**config.mk**
```make
export PLATFORM = ihp-sg13g2
export DESIGN_NAME = clock_hms
export DESIGN_NICKNAME = d
export VERILOG_FILES = /design/src/rtl/clock_hms.sv
export SDC_FILE = /design/constraint.sdc
export NUM_CORES = 1
export LEC_CHECK = 0
export BUFFER_PORTS_ARGS = -buffer_cell sg13g2_buf_2
export CORE_ASPECT_RATIO = 1.5
export CORE_MARGIN = 20
export CORE_UTILIZATION = 55
export DETAILED_ROUTE_END_ITERATION = 16
export PLACE_DENSITY = 0.8
export SETUP_SLACK_MARGIN = 0.3
export SLEW_MARGIN = 20
export SYNTH_ARGS = -nofsm -noshare
export SYNTH_HDL_FRONTEND = slang
export SYNTH_SLANG_ARGS = --single-unit
```
**constraint.sdc**
```tcl
create_clock -name I_clk -period 3.9 [get_ports I_clk]
set_input_delay 0.39 -clock I_clk [delete_from_list [all_inputs] [get_ports I_clk]]
set_output_delay 0.39 -clock I_clk [all_outputs]
set_load 0.05 [all_outputs]
```
**src/rtl/clock_hms.sv**
```systemverilog
// clock_hms: tick-prescaled 24-hour BCD time-of-day counter with run/stop, validated load and day carry
module clock_hms #(
  parameter logic [7:0] TICKS_PER_SEC = 8'd1,
  parameter logic [7:0] MAX_HOUR = 8'h23
) (
  input  logic       I_clk,
  input  logic       I_rst,
  input  logic       I_tick,
  input  logic       I_run,
  input  logic       I_load,
  input  logic [7:0] I_hh,
  input  logic [7:0] I_mm,
  input  logic [7:0] I_ss,
  output logic [7:0] o_hh,
  output logic [7:0] o_mm,
  output logic [7:0] o_ss,
  output logic       o_day_cout,
  output logic       o_load_err,
  output logic       o_running
);
  typedef enum logic {STOP, RUN} state_t;
  state_t state, state_nxt;
  logic [7:0] pre_cnt;
  logic cnt, adv, ok, s_wrap, m_wrap, h_wrap;
  function automatic logic [7:0] bcd_inc(input logic [7:0] v);
    return v[3:0] == 4'd9 ? {v[7:4] + 4'd1, 4'd0} : v + 8'd1;
  endfunction
  function automatic logic nib_ok(input logic [7:0] v);
    return v[7:4] <= 4'd9 && v[3:0] <= 4'd9;
  endfunction
  always_comb begin
    state_nxt = I_run ? RUN : STOP;
    cnt = state == RUN && I_tick;
    adv = cnt && pre_cnt == TICKS_PER_SEC - 8'd1;
    ok = nib_ok(I_hh) && nib_ok(I_mm) && nib_ok(I_ss) && I_ss <= 8'h59 && I_mm <= 8'h59 && I_hh <= MAX_HOUR;
    s_wrap = o_ss == 8'h59;
    m_wrap = o_mm == 8'h59;
    h_wrap = o_hh == MAX_HOUR;
  end
  always_ff @(posedge I_clk)
    if (I_rst) state <= STOP;
    else state <= state_nxt;
  assign o_running = state == RUN;
  always_ff @(posedge I_clk) begin
    if (I_rst) begin
      pre_cnt <= 8'd0;
      o_hh <= 8'h00;
      o_mm <= 8'h00;
      o_ss <= 8'h00;
      o_day_cout <= 1'b0;
      o_load_err <= 1'b0;
    end else begin
      o_day_cout <= 1'b0;
      o_load_err <= I_load && !ok;
      if (I_load) begin
        if (ok) begin
          o_hh <= I_hh;
          o_mm <= I_mm;
          o_ss <= I_ss;
          pre_cnt <= 8'd0;
        end
      end else if (cnt) begin
        pre_cnt <= adv ? 8'd0 : pre_cnt + 8'd1;
        if (adv) begin
          o_ss <= s_wrap ? 8'h00 : bcd_inc(o_ss);
          if (s_wrap) o_mm <= m_wrap ? 8'h00 : bcd_inc(o_mm);
          if (s_wrap && m_wrap) o_hh <= h_wrap ? 8'h00 : bcd_inc(o_hh);
          o_day_cout <= s_wrap && m_wrap && h_wrap;
        end
      end
    end
  end
endmodule

```
# ---- Word level (Yosys, flattened, before mapping)
# Cells that the tools add are included.
dict set report word_totals {
  word_cells 81
  romBits 0
  output_inout_bits 27
  in_bits 29
  register_bits 35
  memories 0
  mem_bits_rw 0
  latch_bits 0
}
dict set report op_classes {
  add_sub_neg 7
  n_reduce_logical 24
  div 0
  mux 25
  eq_ne 7
  n_bitwise 2
  magnitude_cmp 9
  shifts 0
  mul 0
}
# operator n
set ops {}
lappend ops {{two-way mux 8 bit} 24}
lappend ops {{adder 8 x 1 -> 8 bit, second input constant} 4}
lappend ops {{less-or-equal comparator 4 bit, second input constant} 6}
lappend ops {{== test 8 x 7 -> 1 bit, second input constant} 2}
lappend ops {{less-or-equal comparator 8 x 7 -> 1 bit, second input constant} 2}
lappend ops {{logical AND 1 bit} 13}
lappend ops {{adder 4 x 1 -> 4 bit, second input constant} 3}
lappend ops {{== test 4 bit, second input constant} 3}
lappend ops {{== test 8 x 6 -> 1 bit, second input constant} 1}
lappend ops {{less-or-equal comparator 8 x 6 -> 1 bit, second input constant} 1}
lappend ops {{zero test 8 bit} 1}
lappend ops {{AND reduction 4 bit} 2}
lappend ops {{nonzero test 2 bit} 4}
lappend ops {{OR reduction 4 bit} 1}
lappend ops {{AND reduction 3 bit} 1}
lappend ops {{!= test 2 x 1 -> 1 bit, second input constant} 1}
lappend ops {{inverter 1 bit} 2}
lappend ops {{AND reduction 2 bit} 1}
lappend ops {{zero test 1 bit} 1}
lappend ops {{two-way mux 1 bit} 1}

# ---- Logic depth before layout (Yosys ltp)
# Gate-level depths: netlist (run 1).
dict set report depth {
  ltp_word 9
  ltp_mapped 7
  ltp_nobuf 6
}

# ---- Least setup slack after synthesis (run 1)
# Ideal clock, no wire load.
dict set report synth_path {
  kind {input to register}
  start {input port I_hh[6]}
  end {register o_hh[3]}
  setup_time_ns 0.138
  required_ns 3.762
  t_arrival_ns 1.265
  n_path_buf 0
  path_slack_ns 2.496
  path_stages 6
  path_cell_list {nor4_2 > and4_1 > nand3_1 > a22oi_1 > nand2_1 > a221oi_1}
}
dict set report synth_via {
  elab_chain_len 9
  elab_cells_between_ends 10
  cone_classes {order compare (2); eq/ne (1); reduce/logical (7)}
}
# element line
set synth_lines {}
lappend synth_lines {{start, declared} 11} ;# input logic [7:0] I_hh,
lappend synth_lines {{less-or-equal comparator 4 bit} 29} ;# return v[7:4] <= 4'd9 && v[3:0] <= 4'd9;
lappend synth_lines {{logical AND 1 bit} 29}
lappend synth_lines {{logical AND 1 bit (4 in series)} 35} ;# ok = nib_ok(I_hh) && nib_ok(I_mm) && nib_ok(I_ss) && I_ss <= 8'h59 && I_mm <= 8'h59 && I_hh <= MAX_HOUR;
lappend synth_lines {{logical AND 1 bit *} 35}
lappend synth_lines {{!= test 2 x 1 -> 1 bit (no line) *} -}
lappend synth_lines {{AND reduction 4 bit (no line) *} -}
lappend synth_lines {{end signal, assigned} 57} ;# o_hh <= I_hh;
lappend synth_lines {{end signal, assigned} 67} ;# if (s_wrap && m_wrap) o_hh <= h_wrap ? 8'h00 : bcd_inc(o_hh);
lappend synth_lines {{end, declared} 14} ;# output logic [7:0] o_hh,
# Mark *: on every way between the ends. The rest lies on a longest branch, timed or not.
# A chain may end at the register's enable or synchronous reset.

# ---- Final worst setup path (run 1)
dict set report layout_path {
  start {register pre_cnt[5]}
  end {register o_mm[6]}
}
dict set report layout_via {
  elab_chain_len 4
}
# element line
set layout_lines {}
lappend layout_lines {{start, declared} 23} ;# logic [7:0] pre_cnt;
lappend layout_lines {{start signal, assigned} 63} ;# pre_cnt <= adv ? 8'd0 : pre_cnt + 8'd1;
lappend layout_lines {{zero test 8 bit} 34} ;# adv = cnt && pre_cnt == TICKS_PER_SEC - 8'd1;
lappend layout_lines {{logical AND 1 bit} 34}
lappend layout_lines {{nonzero test 2 bit (no line)} -}
lappend layout_lines {{AND reduction 4 bit (no line)} -}
lappend layout_lines {{end signal, assigned} 58} ;# o_mm <= I_mm;
lappend layout_lines {{end signal, assigned} 66} ;# if (s_wrap) o_mm <= m_wrap ? 8'h00 : bcd_inc(o_mm);
lappend layout_lines {{end, declared} 15} ;# output logic [7:0] o_mm,
# Every way passes these cells.

==> run_results.csv, run 1 <==
group,metric,value,unit
synthesis,syn-cell-area,4120,µm²
placement,routabilityCongestion,0.521,
routing,vias,2326,
hold_path,worstHoldEndpoint,"o_ss[7]",
global_routing,globalRouteOverflowTotal,0,
floorplanning,dieWidth,111,µm
routing,wire_per_inst,22.2,µm
worst_setup_path,r2r_setup_slack,2310,ps
worst_setup_path,reg2reg_depth,7,
synthesis,synthFlopType,"dfrbpq_1",
sta,setup_viol,0,
worst_setup_path,endpoint_kind,"flop",
placement,dp_slack,2160,ps
sta,setup_slack,2310,ps
power_and_ir_drop,p_leak,150,nW
floorplanning,die_area,16200,µm²
floorplanning,start_util,57.6,%
clocking,cts.repair.resized,0,
routing,drc,0,
worst_setup_path,path_class,"flop to flop",
worst_setup_path,worst_setup_path_start_kind,"flop",
synthesis,yosys.area_share.simple,28.7,%
clocking,cts_tree,"built",
routing,drt_first_pass_iters,4,
floorplanning,nWellTaps,0,
clocking,ctsHoldBuffers,0,
final_layout,area_growth,21.9,%
floorplanning,pin_count,56,
sta,fanout_violations,0,
synthesis,synth-seq-cells,35,
synthesis,muxShareOfSynthArea,1.32,%
routing,drt_iter0_drc,140,
final_layout,drive_gt1_share,16.9,%
routing,final_antenna_net_count,0,
clocking,clk_pin_slew,40,ps
global_routing,antenna_found_initial,0,
sta,skew,7.06,ps
clocking,cts-root-buf,"buf_4",
clocking,htreeDepth,3,
sta,rsz0062_at_grt,"false",
hold_path,min_path_cells,1,
worst_setup_path,cp.required,3980,ps
clocking,clock_latency,230,ps
synthesis,syn_inst,294,
global_routing,grt_max_degree,9,
routing,vias_per_cell,5.86,
worst_setup_path,critPathArrivalTime,1680,ps
synthesis,synth_comb_area_leader,"simple AND/OR/NAND/NOR gates",
synthesis,synth-xor-area-share,2.46,%
sta,min_period_over_period,40.8,%
global_routing,grt_pass1_wl,14100,µm
routing,totalWireLength,8820,µm
final_layout,antenna_cells,0,
placement,dp_hpwl,7050,µm
clocking,cts_sinks,35,
sta,finalSetupTns,0,ps
sta,tightest_slew,408,ps
sta,finalHoldViolations,0,
power_and_ir_drop,power_density,143,nW/µm²
worst_setup_path,r2r_end,"o_mm[6]",
floorplanning,core-area,7150,µm²
final_layout,final_nets,423,
worst_setup_path,crit_fanout,6,
synthesis,synth_compound_area_share,21.6,%
synthesis,ys_seq_area_share,41.6,%
clocking,cts_setup_buffers,0,
worst_setup_path,reg2reg_from,"pre_cnt[5]",
sta,fmax,628,MHz
status,status,"completed",
global_routing,track_usage,7.81,%
placement,io_buffers,55,
floorplanning,rows,27,
hold_path,hold_start,"o_ss[7]",
synthesis,syn_area_per_cell,14.0,µm²
global_routing,grt_pass1_vias,2317,
sta,drv_slew,0,
synthesis,synth.distinct_cells,28,
hold_path,hp-class,"flop to flop",
sta,relSlewSlack,83.7,%
clocking,clockBufferDepth,2,
clocking,numCtsBuffers,9,
sta,finalCriticalPeriod,1590,ps
flow_run,cap_viol_max_count,0,
synthesis,synth-warning-count,1,
floorplanning,die_height,146,µm
power_and_ir_drop,vdd_ir_drop_max,1360,µV
-- flip-flops by register name, indices dropped and copies added (netlist names) --
name and flops:
o_hh 8, o_day_cout 1, o_load_err 1, o_mm 8, o_ss 8, pre_cnt 8
o_running 1
-- Yosys cell counts (all sizes together) (4+ instances only) --
master,instances,share of area [%]
xnor2,4,1.4
and3,4,1.2
o21ai,34,7.5
a21o,5,1.5
inv,14,1.8
dfrbpq,35,42
a22oi,9,2.4
nor2,19,3.3
nor3,13,2.9
a21oi,35,7.7
nand2b,9,2.0
and2,10,2.2
nor4,6,2.4
nand3,13,2.9
or2,10,2.2
nand4,5,1.3
nand2,35,6.2
a221oi,7,2.5
buf,13,2.3
-- worst max-delay path, stage by stage (launching register included) --
cell      delay, ps
dfrbpq_1        210
or4_1           210
nor3_1          210
and2_1          180
a21oi_1         190
buf_1           180
a21o_1          130
a221oi_1        140
-- metal layers --
layer   up-vias  track usage (%)  wire length [µm]
Metal1     1240                -                 -
Metal2     1000             21.7              4930
Metal3       86             10.9              3460
Metal4        0                0               424
Metal5        -                0                 0
-- logic make-up (layout without fill, tap and decap cells) --
kind of cell,count (synthesis),count (layout)
xor gates and xnor gates,7,7
muxes,3,3
buffers and inverters,27,96
AOI/OAI and AO/OA,90,90
and+or+nand+nor,131,131
DFF,35,35
other,1,35
-- where the power goes --
part / total [mW] / internal (mW) / switching [mW]
clock network: 0.176 / 0.0883 / 0.0872
logic: 0.0538 / 0.0193 / 0.0345
registers: 0.490 / 0.488 / 0.00211
-- how the worst max path moves through the flow --
stage	from	to	slack (ps)
floorplan	I_hh[6]	o_hh[3]	2500
global placement	I_load	o_mm[6]	2180
detailed placement	I_mm[7]	o_mm[6]	2160
CTS	pre_cnt[5]	o_mm[6]	2330
global route	pre_cnt[5]	o_mm[6]	2180
finish	pre_cnt[5]	o_mm[6]	2310
-- metrics by stage --
stage | utilization [%] | total power, mW | instance area [µm²] | cells | hold WS, ps
after global placement | 68.0 | 0.548 | 4870 | 383 | 297
after detailed placement | 68.0 | 0.549 | 4870 | 383 | 295
after CTS | 70.2 | 0.725 | 5020 | 397 | 309
after floorplan | - | 0.527 | 4370 | 328 | 310
after global routing | 70.2 | 0.746 | 5020 | 397 | 296
final | 70.2 | 0.720 | 5020 | 397 | 307
-- final cells by class --
type | instances | area (µm²)
clock inverters | 5 | 27.2
fillers | 383 | 2130
flip-flops and latches | 35 | 1710
clock buffers | 9 | 131
inverters | 14 | 76.2
repair buffers | 68 | 593
multi-input cells | 231 | 2230
tie cells | 35 | 254
-- placed cells by master, fill, tap and decap left out, drive strengths merged --
cell type / synthesis / routed
nand2b: 9 / 9
nand4: 5 / 5
inv: 14 / 19
xnor2: 4 / 4
and2: 10 / 10
nand2: 35 / 35
nor2: 19 / 19
a22oi: 9 / 9
nor2b: 2 / 2
nor4: 6 / 6
tiehi: 1 / 35
or2: 10 / 10
buf: 13 / 77
a21o: 5 / 5
o21ai: 34 / 34
or4: 2 / 2
dfrbpq: 35 / 35
xor2: 3 / 3
and4: 2 / 2
or3: 1 / 1
and3: 4 / 4
a21oi: 35 / 35
a221oi: 7 / 7
mux2: 3 / 3
nand3: 13 / 13
nor3: 13 / 13
(Power assumes the default switching activity.)
==> run 2: changes to the inputs <==
clock period = 1.6 ns   (was 3.9 ns; I/O delays follow)
==> run_results.csv, run 2 (same netlist as run 1, synthesis figures left out) <==
group,metric,value,unit
status,status,"completed",
sta,finalHoldViolations,0,
clocking,ctsHoldBuffers,0,
clocking,numCtsBuffers,9,
global_routing,grt_max_degree,9,
worst_setup_path,crit_fanout,6,
placement,routabilityCongestion,0.518,
final_layout,final_nets,461,
power_and_ir_drop,power_density,329,nW/µm²
worst_setup_path,path_class,"flop to flop",
clocking,cts_tree,"built",
placement,placed_area,4940,µm²
routing,wire_per_inst,22.0,µm
sta,fanout_violations,0,
flow_run,cap_viol_max_count,0,
placement,dp_hpwl,7260,µm
clocking,clockBufferDepth,2,
clocking,htreeDepth,3,
routing,drt_first_pass_iters,4,
floorplanning,rows,27,
worst_setup_path,crit_family,"simple AND/OR/NAND/NOR gates",
floorplanning,nWellTaps,0,
final_layout,design_area,5390,µm²
worst_setup_path,cpPeakStageDelay,220,ps
final_layout,final_cell_mix,"60 x buf_2, 46 x buf_1, 35 x tiehi, 34 x o21ai_1, 34 x a21oi_1",
worst_setup_path,cp.required,1680,ps
sta,finalCriticalPeriod,1270,ps
sta,drv_slew,0,
sta,skew,6.45,ps
worst_setup_path,crit_slowest_cell,"dfrbpq_2",
floorplanning,start_util,57.6,%
power_and_ir_drop,p_leak,132,nW
worst_setup_path,worst_setup_path_start_kind,"flop",
worst_setup_path,worst-path-buf-inv,2,
placement,dp_slack,125,ps
global_routing,grt_pass1_wl,14600,µm
routing,totalWireLength,9610,µm
clocking,clk_pin_slew,40,ps
global_routing,grt_pass1_vias,2300,
routing,vias,2587,
worst_setup_path,endpoint_kind,"flop",
clocking,cts-root-buf,"buf_4",
final_layout,final_util,75.4,%
floorplanning,die_area,16200,µm²
worst_setup_path,path_cells,"nand3_1 > nor4_2 > buf_1 > nand2_2 > a22oi_1 > buf_2 > nand2b_1 > a221oi_1",
sta,rsz0062_at_grt,"true",
floorplanning,pin_count,56,
global_routing,globalRouteOverflowTotal,0,
sta,relSlewSlack,89.8,%
final_layout,area_growth,30.8,%
placement,io_buffers,55,
routing,drc,0,
worst_setup_path,critPathArrivalTime,1360,ps
routing,final_antenna_net_count,0,
floorplanning,core-area,7150,µm²
global_routing,antenna_found_initial,0,
final_layout,n_fill_cell,353,
power_and_ir_drop,vdd_ir_drop_max,5590,µV
clocking,clock_latency,230,ps
sta,fmax,785,MHz
sta,min_period_over_period,79.6,%
final_layout,drive_gt1_share,22.2,%
sta,setup_viol,0,
routing,drt_iter0_drc,188,
sta,finalSetupTns,0,ps
final_layout,final_common_cell,"buf_2",
floorplanning,die_height,146,µm
sta,setup_slack,327,ps
hold_path,hp-class,"input port to flop",
final_layout,antenna_cells,0,
sta,tightest_slew,256,ps
clocking,cts_sinks,35,
floorplanning,dieWidth,111,µm
routing,vias_per_cell,5.93,
global_routing,track_usage,8.15,%
==> run 2: cell count changes in the layout (fill, tap and decap cells not counted), sizes merged <==
| cell | previous run | this run |
|---|---|---|
| buf | 77 | 116 |
==> run 2: path summary, 6_finish.rpt <==
path | from | endpoint | slack (ps) | cells after the start
worst max-delay path | o_ss[0] | o_hh[5] | 330 | 8
worst min-delay path | I_run | o_running | 80 | 2
worst max register to register | o_ss[0] | o_hh[5] | 330 | 8
worst min register to register | o_ss[7] | o_ss[7] | 290 | 1
==> run 2: area by class of cell <==
class | instances | area (µm²) | area share (%)
Multi-Input combinational cell | 231 | 2260 | 42.0
Sequential cell | 35 | 1750 | 32.4
Timing Repair Buffer | 106 | 885 | 16.4
Tie cell | 35 | 254 | 4.71
Clock buffer | 10 | 138 | 2.56
Inverter | 14 | 76.2 | 1.41
Clock inverter | 5 | 27.2 | 0.505
==> run 2: power breakdown <==
part / switching, mW / internal [mW]
sequential: 0.00509 / 1.19
combinational: 0.0861 / 0.0508
clock: 0.219 / 0.222
==> run 2: routing by layer <==
metal	vias up	routed length, µm	global-route usage (%)
Metal1	1317	-	-
Metal2	1144	5230	23.6
Metal3	124	3570	10.7
Metal4	2	794	0
Metal5	-	21	0
==> run 2: timing repair <==
action | in CTS | in global routing
resized for setup | 4 | 9
pin swaps | 3 | 9
setup buffers | 7 | 25
setup endpoints to repair | 15 | 21
==> run 2: through the flow <==
stage               std cells  hold slack (ps)  power [mW]
detailed placement        389              281        1.34
global route              436             57.2        1.84
CTS                       411             70.2        1.78
global placement          389              283        1.34
floorplan                 328              250        1.29
finish                    436             83.4        1.78
